--- src/rtl/core4_oci_pkg.sv ---
// Shared constants and capture-sequencer states for the Core4 OCI trace path.
package core4_oci_pkg;

    localparam int NUM_CORES  = 4;
    localparam int BUF_W      = 30;
    localparam int CNT_W      = 4;
    localparam int ID_W       = $clog2(NUM_CORES);
    localparam int FIFO_DEPTH = 16;

    typedef enum logic [1:0] {
        IDLE  = 2'd0,
        RUN   = 2'd1,
        DRAIN = 2'd2,
        DONE  = 2'd3
    } oci_state_e;

endpackage

--- src/rtl/core4_oci_trace_fifo.sv ---
// Show-ahead FIFO with occupancy output; head is visible while level is non-zero.
// Latency: a push in cycle N is at the head in N+1 when the FIFO was empty.
// Backpressure: pushes when full and pops when empty are ignored; the caller gates on level.
module core4_oci_trace_fifo #(
    parameter  int WIDTH = 36,
    parameter  int DEPTH = 16,
    localparam int AW    = $clog2(DEPTH),
    localparam int LW    = AW + 1
) (
    input  logic             clk,
    input  logic             reset,
    input  logic             push,
    input  logic [WIDTH-1:0] push_data,
    input  logic             pop,
    output logic             out_valid,
    output logic [WIDTH-1:0] out_data,
    output logic [LW-1:0]    level
);

    logic [WIDTH-1:0] mem [DEPTH];
    logic [AW-1:0]    wr_ptr;
    logic [AW-1:0]    rd_ptr;
    logic             push_en;
    logic             pop_en;

    assign push_en   = push && (level != LW'(DEPTH));
    assign pop_en    = pop && (level != '0);
    assign out_valid = (level != '0);
    // Empty FIFO presents zero rather than a stale entry.
    assign out_data  = out_valid ? mem[rd_ptr] : '0;

    always_ff @(posedge clk or posedge reset) begin
        if (reset) begin
            wr_ptr <= '0;
            rd_ptr <= '0;
            level  <= '0;
        end else begin
            if (push_en) wr_ptr <= wr_ptr + AW'(1);
            if (pop_en)  rd_ptr <= rd_ptr + AW'(1);
            level <= level + LW'(push_en) - LW'(pop_en);
        end
    end

    always_ff @(posedge clk) begin
        if (push_en) mem[wr_ptr] <= push_data;
    end

endmodule

--- src/rtl/core4_oci_trace_arbiter.sv ---
// Round-robin merge of per-core OCI trace frames into one tagged trace FIFO, with capture sequencing.
// Latency: frame granted in cycle N is at the FIFO head in N+1 when empty; one grant per cycle.
// Backpressure: no grant while the FIFO is full (a same-cycle pop does not help); stalls are logged.
module core4_oci_trace_arbiter #(
    parameter  int NUM_CORES  = core4_oci_pkg::NUM_CORES,
    parameter  int BUF_W      = core4_oci_pkg::BUF_W,
    parameter  int CNT_W      = core4_oci_pkg::CNT_W,
    parameter  int FIFO_DEPTH = core4_oci_pkg::FIFO_DEPTH,
    localparam int ID_W       = $clog2(NUM_CORES),
    localparam int DAT_W      = ID_W + CNT_W + BUF_W,
    localparam int LVL_W      = $clog2(FIFO_DEPTH) + 1
) (
    input  logic                       clk,
    input  logic                       reset,
    input  logic                       enable,
    input  logic                       test_ending,
    input  logic [NUM_CORES-1:0]       req_valid,
    input  logic [NUM_CORES*BUF_W-1:0] req_buffer,
    input  logic [NUM_CORES*CNT_W-1:0] req_count,
    output logic [NUM_CORES-1:0]       req_ready,
    output logic                       out_valid,
    output logic [DAT_W-1:0]           out_data,
    input  logic                       out_ready,
    output logic [LVL_W-1:0]           fifo_level,
    output logic [NUM_CORES-1:0]       stall_seen,
    input  logic                       clear_stall,
    output logic                       test_has_ended
);

    import core4_oci_pkg::*;

    oci_state_e      state;
    logic [ID_W-1:0] last_grant;
    logic [ID_W-1:0] grant_idx;
    logic            grant_found;
    logic            grant_en;
    logic            fifo_full;
    logic            push;
    logic [DAT_W-1:0] push_dat;

    assign fifo_full = (fifo_level == LVL_W'(FIFO_DEPTH));
    assign grant_en  = (state == RUN) && !fifo_full;
    assign push      = grant_en && grant_found;

    // Search starts one past the last winner so every core gets a turn.
    always_comb begin : arb_search
        int              cand;
        logic [ID_W-1:0] cand_id;
        grant_idx   = last_grant;
        grant_found = 1'b0;
        cand        = 0;
        cand_id     = '0;
        for (int k = 1; k <= NUM_CORES; k++) begin
            cand = int'(last_grant) + k;
            if (cand >= NUM_CORES) cand = cand - NUM_CORES;
            cand_id = ID_W'(cand);
            if (!grant_found && req_valid[cand_id]) begin
                grant_found = 1'b1;
                grant_idx   = cand_id;
            end
        end
    end

    always_comb begin
        req_ready = '0;
        if (push) req_ready[grant_idx] = 1'b1;
    end

    assign push_dat = {grant_idx,
                       req_count[grant_idx*CNT_W +: CNT_W],
                       req_buffer[grant_idx*BUF_W +: BUF_W]};

    core4_oci_trace_fifo #(
        .WIDTH (DAT_W),
        .DEPTH (FIFO_DEPTH)
    ) u_fifo (
        .clk       (clk),
        .reset     (reset),
        .push      (push),
        .push_data (push_dat),
        .pop       (out_ready),
        .out_valid (out_valid),
        .out_data  (out_data),
        .level     (fifo_level)
    );

    always_ff @(posedge clk or posedge reset) begin
        if (reset) begin
            state          <= IDLE;
            last_grant     <= ID_W'(NUM_CORES - 1);
            stall_seen     <= '0;
            test_has_ended <= 1'b0;
        end else begin
            if (push) last_grant <= grant_idx;

            if (clear_stall)
                stall_seen <= '0;
            else if (state == RUN && fifo_full)
                stall_seen <= stall_seen | req_valid;

            test_has_ended <= (state == DONE);

            case (state)
                IDLE:    if (enable) state <= RUN;
                RUN: begin
                    if (test_ending)  state <= DRAIN;
                    else if (!enable) state <= IDLE;
                end
                DRAIN:   if (fifo_level == '0) state <= DONE;
                DONE:    if (!enable) state <= IDLE;
                default: state <= IDLE;
            endcase
        end
    end

endmodule

--- config.mk ---
export PLATFORM = asap7
export DESIGN_NAME = core4_oci_trace_arbiter
export DESIGN_NICKNAME = d
export VERILOG_FILES = /design/src/rtl/core4_oci_pkg.sv /design/src/rtl/core4_oci_trace_fifo.sv /design/src/rtl/core4_oci_trace_arbiter.sv
export SDC_FILE = /design/constraint.sdc
export NUM_CORES = 1
export LEC_CHECK = 0
export ABC_AREA = 0
export BUFFER_PORTS_ARGS = -buffer_cell BUFx2_ASAP7_75t_R
export CAP_MARGIN = 20
export CORE_ASPECT_RATIO = 0.8
export CORE_MARGIN = 1.2
export CORE_UTILIZATION = 30
export CORNER = TC
export DETAILED_ROUTE_END_ITERATION = 6
export PLACE_DENSITY = 0.48
export SKIP_LAST_GASP = 1
export SLEW_MARGIN = 5
export SYNTH_ARGS = -nofsm -noshare
export SYNTH_HDL_FRONTEND = slang
export SYNTH_SLANG_ARGS = --single-unit
--- constraint.sdc ---
# times in ps, capacitances in fF
create_clock -name clk -period 500 [get_ports clk]
set_input_delay 0 -clock clk [delete_from_list [all_inputs] [get_ports clk]]
set_output_delay 0 -clock clk [all_outputs]
set_load 1 [all_outputs]
### Word level (Yosys, flattened, before mapping)

Memory sizes are Yosys's and may differ from the RTL's.
Cells that the tools add are included.

* output and inout port bits: 51
* register bits: 22
* logic and storage cells: 92
* bits in writable memories: 576
* memories kept: 1

* reduce and logical (&&, ||, !) cells: 18
* bitwise gates (word level): 1
* add/subtract/negate cells: 12
* equality and inequality tests: 7
* magnitude comparators: 10
* shift operators: 2
* multipliers: 1
* multiplexer cells: 33

Memories
* u_fifo.mem: words 16, bits a word 36, rd ports 1, clocked after Yosys merged registers in 0, write ports 1, line core4_oci_trace_fifo.sv:20 `logic [WIDTH-1:0] mem [DEPTH];`

Operator list (number)
* 120-bit by 8-bit indexed part select with 30-bit output: 1
* 36-bit 2-to-1 mux: 1
* 2-bit 2-to-1 mux: 12
* 16-bit by 5-bit indexed part select with 4-bit output: 1
* 2-bit by 3-bit less-than comparator with 1-bit output, second input constant: 5
* 4-bit 2-to-1 mux: 3
* 1-bit 2-to-1 mux: 11
* 3-bit greater-or-equal comparator, second input constant: 3
* 1-bit logical AND: 9
* 4-bit by 1-bit adder with 4-bit output, second input constant: 2
* 1-bit binary-select mux with 2-bit select: 4
* 2-bit one-hot mux with 4 select lines: 1
* 2-bit by 1-bit subtractor with 2-bit output, second input constant: 4
* 2-bit by 2-bit adder with 3-bit output, second input constant: 2
* 2-bit by 4-bit multiplier with 6-bit output, second input constant: 1
* 5-bit by 1-bit adder with 5-bit output: 1
* 5-bit == test, second input constant: 1
* 5-bit logical NOT: 1
* 5-bit != test, second input constant: 1
* 5-bit nonzero test: 1
* 5-bit by 1-bit subtractor with 5-bit output: 1
* 2-bit by 3-bit adder with 4-bit output, second input constant: 1
* 2-bit == test, second input constant: 2
* 4-bit by 3-bit greater-or-equal comparator with 1-bit output, second input constant: 1
* 10 further kinds: 14

### Depth between registers and ports, before layout

Gate-level depths: netlist of the first run.

* word-level depth: 20
* depth in mapped cells: 11
* gate-level depth less buffers: 10

### Cells and area by module

A second synthesis of the first run with hierarchy kept.

* cells, all modules: 3375
* area, all modules: 423.010 um^2

Modules (own cells, without submodules)
* core4_oci_trace_fifo: area an instance 395.628 um^2, cells an instance 3109, times used 1
* core4_oci_trace_arbiter: area an instance 27.381 um^2, cells an instance 266, times used 1

### Least setup slack after synthesis of the first run

No wires, ideal clock.

* kind: reg-to-reg
* start point: register u_fifo.level[1]
* end point: register u_fifo.level[4]
* path slack: 93.4 ps
* data required time: 481.1 ps
* period minus slack after synthesis: 406.6 ps
* arrival time: 387.8 ps
* path buffers: 1
* library setup time: 18.9 ps
* stages on the path, launching flop included: 11
* cell sequence: DFFASRHQNx1 -> AND4x2 -> NAND2x2 -> BUFx6f -> AND2x2 -> OAI21x1 -> FAx1 -> INVx1 -> OR4x1 -> AND2x2 -> XNOR2x2

* longest elaborated chain between the ends: 7
* elaborated cells on any way between the ends: 10

Ends and longest elaborated chain
* start, declared: line core4_oci_trace_fifo.sv:17 `output logic [LW-1:0] level`
* start signal, assigned: line core4_oci_trace_fifo.sv:40 `level <= level + LW'(push_en) - LW'(pop_en);`
* 5-bit == test: line core4_oci_trace_arbiter.sv:41 `assign fifo_full = (fifo_level == LVL_W'(FIFO_DEPTH));`
* 1-bit logical NOT: line core4_oci_trace_arbiter.sv:42 `assign grant_en = (state == RUN) && !fifo_full;`
* 1-bit logical AND: line core4_oci_trace_arbiter.sv:42
* 1-bit logical AND: line core4_oci_trace_arbiter.sv:43 `assign push = grant_en && grant_found;`
* 1-bit logical AND: line core4_oci_trace_fifo.sv:26 `assign push_en = push && (level != LW'(DEPTH));`
* 5-bit by 1-bit adder with 5-bit output: line core4_oci_trace_fifo.sv:40
* 5-bit by 1-bit subtractor with 5-bit output *: line core4_oci_trace_fifo.sv:40

Every way passes the cells marked *; elsewhere a longest branch is shown, timed or not.
A chain may end at the register's enable or synchronous reset.

### Final worst setup path of the first run

* start point: register u_fifo.rd_ptr[0]
* end point: output out_data[23]

* longest elaborated chain between the ends: 2

Ends and longest elaborated chain
* start, declared: line core4_oci_trace_fifo.sv:22 `logic [AW-1:0] rd_ptr;`
* start signal, assigned: line core4_oci_trace_fifo.sv:39 `if (pop_en) rd_ptr <= rd_ptr + AW'(1);`
* memory 16 x 36 bit
* 36-bit 2-to-1 mux: line core4_oci_trace_fifo.sv:30 `assign out_data = out_valid ? mem[rd_ptr] : '0;`
* end, declared: line core4_oci_trace_arbiter.sv:22 `output logic [DAT_W-1:0] out_data,`

No other way between the ends.

==> impl.org, run 1 <==
** Clock network
- In this run the number of H-tree levels came out at 2.
- Skew-Pair Late Insertion Delay :: a little under 90 ps
- In this run, CTS created clock tree buffers numbering 36.
- Root buffer cell :: BUFx16f
- Maximum buffer depth of the clock tree :: 3
- After clock tree synthesis, the clock-pin slew on the worst setup and hold paths is between 20 and 25 ps.
- Clock Sink Count :: between 500 and 600
- CTS tree :: done
- Number of gates resized after CTS :: 0

** Timing
- Normalized max-slew margin :: 0.0663
- Clock skew on the completed layout was measured at ~10 ps.
- For the pin with the worst max-slew slack, the measured transition is 299 ps.
- Setup violations remaining at the end of the flow were counted as 8.
- Fmax :: around 2000 MHz
- The final-report max-slew violation count came to 0.
- Number of hold violations in the final report :: 0
- Setup repair after global routing missed its margin :: no
- Post-layout min period :: between 500 and 600 ps
- PnR worst setup slack :: -7.99 ps
- Final Cycle Share :: 1.02
- For the final routed database, the setup TNS stands at -37.2 ps.

** Synthesis
- Mean instance size in the synthesized netlist :: 0.122 µm²
- Number of unique standard cell types used by synthesis :: 40
- Post-Syn Instances :: roughly 4400
- In this run the cell area of the synthesized design comes to roughly 540 µm².
- FFs w/ async S/R, synth :: 0.0368
- Number of warnings printed during yosys synthesis :: 1
- Most frequently used flop master after synthesis :: DFFHQNx1
- After synthesis the netlist holds a flip-flop and latch count of approximately 600.
- For this run, the register share of the synthesized area comes to 0.325.

** Floorplan
- Row generation in the floorplan step produced 140 rows.
- The die covers ~0.002 mm².
- Measured along the x axis, the die boundary spans 49.9 µm.
- between 150 and 200 I/O pins were placed.
- Initial core utilization :: 0.302
- The region available for standard cell placement spans 0.00179 mm².
- The floorplan step set the die height to approximately 40 µm.

** Min path
- Hold path startpoint :: req_buffer[8]
- HP Class :: primary input to flip-flop
- The worst hold path was traced through 4 stages.
- The path with the worst hold slack has its endpoint at u_fifo.mem[11][8]$_DFFE_PP_.

** Detailed routing
- DRT iter0 DRCs :: ~1200
- Routed wire per std cell :: 3.88 µm
- For this run, design rule violations remaining after detail routing come to 0.
- Antenna-violating nets left :: 0
- Summed over all layers, the routed wires come to roughly 19000 µm.
- Pre-antenna DRT Iters :: 5
- Number of vias per cell after detailed routing :: about 9.3
- M2 Routed Length :: 8020 µm
- Total number of vias :: ~47000
- Routed length on M4 :: ~1700 µm
- Summed over all nets, wire length on M3 after detailed routing comes to 9040 µm.

** Power
- For this design the static power due to leakage is a little over 500 nW.
- Across the VDD grid, the largest voltage drop is around 0.0066 V.
- Post-layout total power :: ~0.0084 W
- Dividing total power by cell area gives a power density of ~14000 mW/mm².

** Worst setup path
- In this run the critical register-to-register path is captured at u_fifo.mem[4][7]$_DFFE_PP_.
- R2r startpoint :: last_grant[1]$_DFFE_PP1P_
- The critical path is of the flip-flop to output pin type.
- Register-to-Register Setup Slack :: around 24 ps
- Data on the critical path arrives at its endpoint at slightly above 500 ps.
- Endpoint class of the critical path :: output pin
- Crit-path max FO :: approximately 150
- Measured in cells, the most critical reg-to-reg path has a length of 7.
- Endpoint required time on the critical path :: 500 ps
- STA classifies the critical path startpoint as a flip-flop.

** Placed design
- The congestion estimate from routability-driven global placement came to about 0.57.
- Port-buffer cells :: between 150 and 200
- Inst Count DP :: about 4600
- Half-perimeter wire length of the detailed placement result :: 11300 µm

** Cells and area
- The layout has between 8000 and 9000 filler cells.
- Area Growth Syn to Fin :: 7.05%
- Fraction of final layout cells with drive strength greater than 1 :: 0.395
- N_diodes :: 0
- Fin cells :: roughly 5000
- Number of nets in the final layout :: 4753

** Status
- Result of the run :: finished with violations
- The final reports fail on setup timing.

** Global routing
- For this run, the total global-route usage over all layers was measured as 0.110.
- Vias in the first global route :: 39000
- First-pass GRT wire length :: approximately 27000 µm
- Largest net degree at the start of global routing :: approximately 150
- The total overflow left after global routing is 0.

** Flow run
- Max-cap violations :: 0
timing repair:
item / CTS / global route
setup buffers: 2 / 0
hold buffers: 291 / 0
hold endpoints to repair: 483 / 0
endpoints found under the setup margin: 2 / 0
synthesized netlist by cell type (24+ instances only):
library cell	instances	share of area
OR4x1	473	0.089
OA211x2	849	0.18
AO21x1	39	0.0063
BUFx6f	30	0.0081
OAI21x1	31	0.0067
NOR2x1	51	0.0082
AND2x2	169	0.027
INVx1	339	0.027
BUFx3	65	0.010
NAND2x1	826	0.13
OA21x2	66	0.012
AND3x1	133	0.021
AO221x1	38	0.010
BUFx4f	24	0.0052
AOI211x1	70	0.023
BUFx2	396	0.053
OR3x1	150	0.024
DFFHQNx1	576	0.31
critical path: stages, from the launching register on:
cell,delay (ps)
DFFASRHQNx1,72
BUFx10,52
OA211x2,107
OR3x1,37
AND3x1,21
OA21x2,26
BUFx2,21
cell families (layout without fill, tap and decap cells):
group,after synthesis,count (layout),share of synthesized area
simple gates,1854,1854,0.319
other cells,1,22,0.0000806
buf+inv,859,1022,0.105
flops,598,598,0.325
xor+xnor,11,11,0.00325
fa+ha+maj,1,1,0.000376
compound gates,1118,1118,0.248
cells in the final DEF (no fill, tap or decap), types with 18 or more instances in the layout:
master	instances
AO221x1	36
OR3x1	150
BUFx3	80
OR4x1	473
OR2x2	18
AND3x1	133
DFFHQNx1	576
OA211x2	849
OA21x2	66
DFFASRHQNx1	22
BUFx6f	46
BUFx24	32
AO21x1	38
AND2x2	169
BUFx2	494
AOI211x1	70
OAI21x1	31
INVx1	334
TIEHIx1	22
NAND2x1	826
NOR2x1	51
where the power goes:
group / switching [W] / total, W / internal, W
clock network: 0.000550 / 0.00132 / 0.000769
registers: 0.000407 / 0.00279 / 0.00238
logic: 0.00235 / 0.00429 / 0.00194
metrics by stage:
| step | instance area, µm² | hold slack [ps] | utilization | worst slack, ps |
|---|---|---|---|---|
| 2_1_floorplan | 543 | -3.00 | - | 93.4 |
| 5_1_grt | 581 | 5.78 | 0.324 | 4.10 |
| 4_1_cts | 581 | 0.0330 | 0.324 | 26.9 |
| 3_5_place_dp | 541 | 23.7 | 0.302 | 56.5 |
| 3_3_place_gp | 541 | 23.4 | 0.302 | 56.3 |
| 6_report | 581 | 9.58 | 0.324 | -7.99 |
worst max path at each step:
stage / start / to / depth (start not counted)
detailed placement: last_grant[1]$_DFFE_PP1P_ / u_fifo.mem[6][7]$_DFFE_PP_ / 7
floorplan: u_fifo.level[1]$_DFF_PP0_ / u_fifo.level[4]$_DFF_PP0_ / 10
global placement: last_grant[1]$_DFFE_PP1P_ / u_fifo.mem[12][7]$_DFFE_PP_ / 7
global route: u_fifo.rd_ptr[0]$_DFFE_PP0P_ / out_data[17] / 6
finish: u_fifo.rd_ptr[0]$_DFFE_PP0P_ / out_data[23] / 6
CTS: last_grant[1]$_DFFE_PP1P_ / req_ready[0] / 7
area by class of cell:
class	count	area, µm²	share of cell area
clock buffer	52	17.2	0.0296
clock inverter	6	0.802	0.00138
inverter	344	15.2	0.0262
multi-input combinational	2984	309	0.533
sequential	598	176	0.304
tap	351	10.2	0.0176
tie	22	0.962	0.00166
timing repair buffer	620	50.6	0.0872
registers in the layout, indices dropped and copies added (netlist names):
register and flops:
u_fifo.mem 576, u_fifo.level 5, stall_seen 4, u_fifo.rd_ptr 4
u_fifo.wr_ptr 4, last_grant 2, state 2, test_has_ended 1
routing by layer:
layer,track usage,part of all wire,up-vias
M7,0,0.00026,-
M6,0,0.000052,2
M5,0.0192,0.027,4
M4,0.0227,0.090,325
M3,0.219,0.47,3150
M2,0.273,0.41,26800
M1,-,-,16200
Note: power is estimated with default switching activity, not from simulation.
==> run 2: changes to the inputs <==
--- a/config.mk
+++ b/config.mk
@@ -9,11 +9,11 @@
 export BUFFER_PORTS_ARGS = -buffer_cell BUFx2_ASAP7_75t_R
 export CAP_MARGIN = 20
 export CORE_ASPECT_RATIO = 0.8
-export CORE_MARGIN = 1.2
 export CORE_UTILIZATION = 30
 export CORNER = TC
 export DETAILED_ROUTE_END_ITERATION = 6
 export PLACE_DENSITY = 0.48
+export RECOVER_POWER = 50
 export SKIP_LAST_GASP = 1
 export SLEW_MARGIN = 5
 export SYNTH_ARGS = -nofsm -noshare
==> impl.org, run 2 (same netlist as run 1, synthesis figures left out) <==
** Worst setup path
- Endpoint class of the critical path :: flip-flop
- Crit-path max FO :: 151 (+4.1%)
- Crit Path Category :: flip-flop to flip-flop
- Category of the worst setup path launch point :: flip-flop
- The delay of the slowest cell on the worst path was 112 ps (+5 ps).
- Data arrival time at the worst-slack endpoint :: 582 ps (+74 ps)
- By instance count, the cell type seen most on the critical path is AND2x2.
- The required time at the worst-slack endpoint came to 575 ps (+75 ps).
- Walking the worst path, the cells encountered are AND2x2 > OR3x1 > AND2x2 > BUFx4f > OR4x1 > OA211x2.
- The slowest stage of the critical path is the BUFx4f cell.

** Global routing
- The largest net degree at the start of global routing is 152 (+4.1%).
- Aggregate global routing overflow :: 0 (unchanged)
- The total routing resource utilization after global routing was 0.112 (+0.00243).
- The wire length of the first global-routing pass came to 26700 µm (+0.63%).
- Vias in the first global route :: 38700 (-0.71%)

** Flow run
- Max-cap violations :: 0 (unchanged)

** Clock network
- Root buffer cell :: BUFx16f
- The total clock buffers created by CTS is 36 (unchanged).
- The later-pin clock latency in the skew report is 87 ps (-2 ps).
- TritonCTS built the clock tree.
- Clock transition at path regs :: 19 ps (-3 ps)
- The CTS H-tree depth came to 2 (unchanged).
- The total clock sinks was 598 (unchanged).
- Maximum buffer depth of the clock tree :: 3 (unchanged)

** Detailed routing
- Routed wire per std cell :: 3.93 µm (+1.4%)
- DRT iter0 DRCs :: 1218 (+0.83%)
- Total wire length :: 19500 µm (+1.1%)
- The residual antenna-violating net count after detailed routing is 0 (unchanged).
- The via count of the routed design came to 46300 (-0.45%).
- The average via count per standard cell is 9.33 (-0.21%).
- The number of iterations in the first detailed-routing pass was 4 (-1).
- Remaining routing DRC violations :: 0 (unchanged)

** Cells and area
- The top cell types in the final layout, fill and taps aside, are OA211x2, NAND2x1, DFFHQNx1.
- Register with the most flip-flops :: u_fifo.mem
- The antenna cell count is 0 (unchanged).
- Leaving out fill and tap cells, the most frequent cell in the layout is OA211x2.
- Number of nets in the final layout :: 4736 (-0.36%)
- Largest register FFs :: 576 (unchanged)
- Fraction of final layout cells with drive strength greater than 1 :: 0.392 (-0.00331)
- From synthesis to final layout, the design area changed by 6.62%.
- Fin cells :: 4965 (-0.24%)
- Largest registers in the final layout :: u_fifo.mem (576), u_fifo.level (5)

** Timing
- Hold Slack :: 11.0 ps (+1.45 ps)
- Final setup violation count :: 32 (+24)
- Transition time at the pin with the least slew margin :: 357 ps (+58.3 ps)
- Fmax :: 1970 MHz (+0.24%)
- The final-report hold violation count came to 0 (unchanged).
- PnR worst setup slack :: -6.80 ps (+1.19 ps)
- Setup repair after global routing left no endpoint under its margin.
- The post-layout minimum cycle time is 507 ps (-1.19 ps).
- Number of max-slew violations in the final report :: 152 (+152)
- The setup clock skew after layout is 9.89 ps (-0.541 ps).
- Normalized max-slew margin :: -0.116 (-0.182)
- The portion of the clock cycle consumed by the worst path in the final layout is 1.01 (-0.00238).

** Floorplan
- FP Rows :: 140 (unchanged)
- The area of the core was 0.00180 mm² (+0.11%).
- The die height is 40.0 µm (-0.99%).
- Area enclosed by the die boundary :: 0.00198 mm² (-1.8%)
- Boundary Pins :: 197 (unchanged)
- The chip width was 49.5 µm (-0.80%).
- The initial core utilization is 0.302 (-0.000344).

** Placed design
- The quantity of I/O buffers inserted on ports is 196 (unchanged).
- The worst slack at placement came to 82.9 ps (+26.4 ps).
- The total placed cells including tap cells was 4613 (-0.28%).
- The final RePlAce weighted congestion was 0.564 (-0.35%).
- The final HPWL from detailed placement came to 11400 µm (+0.58%).

** Power
- Worst voltage drop across the vdd grid :: 0.00563 V (-15%)
- Power density cells :: 14500 mW/mm² (+0.37%)
- Lkg Pwr :: 506 nW (-1.0%)

** Status
- Violations in the final reports :: slew limit, setup timing
- The flow ran to the end, but the final reports show violations.

** Min path
- HP Class :: primary input to flip-flop
==> run 2: changes by cell type in the layout (fill, tap and decap cells not counted), moves of 2 or more <==
cell / change
NAND3x2: -2
BUFx2: +22
NAND3x1: +2
INVx1: +2
BUFx3: -22
INVx2: -2
BUFx6f: -15
==> run 2: worst max-delay path, delay by kind of cell (launching register included) <==
family | cells | cell delay, ps
buf+inv | 1 | 112
flops | 1 | 80
compound gates | 1 | 39
simple gates | 4 | 207
==> run 2: where the power goes <==
group | leakage [nW] | internal (W) | switching (W)
sequential | 130 | 0.00238 | 0.000409
clock | 28.9 | 0.000790 | 0.000555
combinational | 347 | 0.00192 | 0.00234
total | 506 | 0.00508 | 0.00331
==> run 2: area by class of cell <==
class / instances / area, µm²
Clock buffer: 57 / 17.8
Clock inverter: 6 / 0.758
Fill cell: 8691 / 1220
Inverter: 344 / 15.2
Multi-Input combinational cell: 2984 / 309
Sequential cell: 598 / 176
Tap cell: 351 / 10.2
Tie cell: 22 / 0.962
Timing Repair Buffer: 603 / 48.3
==> run 2: worst paths after layout <==
| kind | depth (start not counted) | slack (ps) | to | start |
|---|---|---|---|---|
| max | 6 | -7 | u_fifo.mem[12][13]$_DFFE_PP_ | last_grant[0]$_DFFE_PP1P_ |
| max in group asynchronous | 8 | 398 | last_grant[1]$_DFFE_PP1P_ | reset |
| min | 6 | 11 | u_fifo.mem[7][26]$_DFFE_PP_ | req_buffer[86] |
| min reg2reg | 1 | 54 | u_fifo.mem[6][35]$_DFFE_PP_ | u_fifo.mem[6][35]$_DFFE_PP_ |
| max reg2reg | 6 | -7 | u_fifo.mem[12][13]$_DFFE_PP_ | last_grant[0]$_DFFE_PP1P_ |
| min in group asynchronous | 8 | 27 | stall_seen[0]$_DFFE_PP0P_ | reset |
==> run 2: per-stage QoR <==
stage	utilization	TNS, ps	instance area [µm²]	total power, W
finish	0.322	-109	578	0.00839
global route	0.322	0	578	0.00865
CTS	0.323	0	580	0.00839
detailed placement	0.301	0	540	0.00702
global placement	0.301	0	540	0.00702
floorplan	-	0	543	0.00641
==> run 2: timing repair <==
action                                 CTS  global route
setup buffers                            0             0
resized for setup                        0             0
endpoints found under the hold margin  416             0
hold buffers                           289             0
==> run 2: routing by layer <==
layer / vias to the layer above / global-route usage / wire length (µm) / part of all wire
M2: 26700 / 0.284 / 8100 / 0.41
M6: 0 / 0 / 0 / 0
M4: 255 / 0.0269 / 1890 / 0.097
M1: 16200 / - / - / -
M5: 0 / 0.0136 / 346 / 0.018
M7: - / 0 / 0 / 0
M3: 3118 / 0.223 / 9200 / 0.47
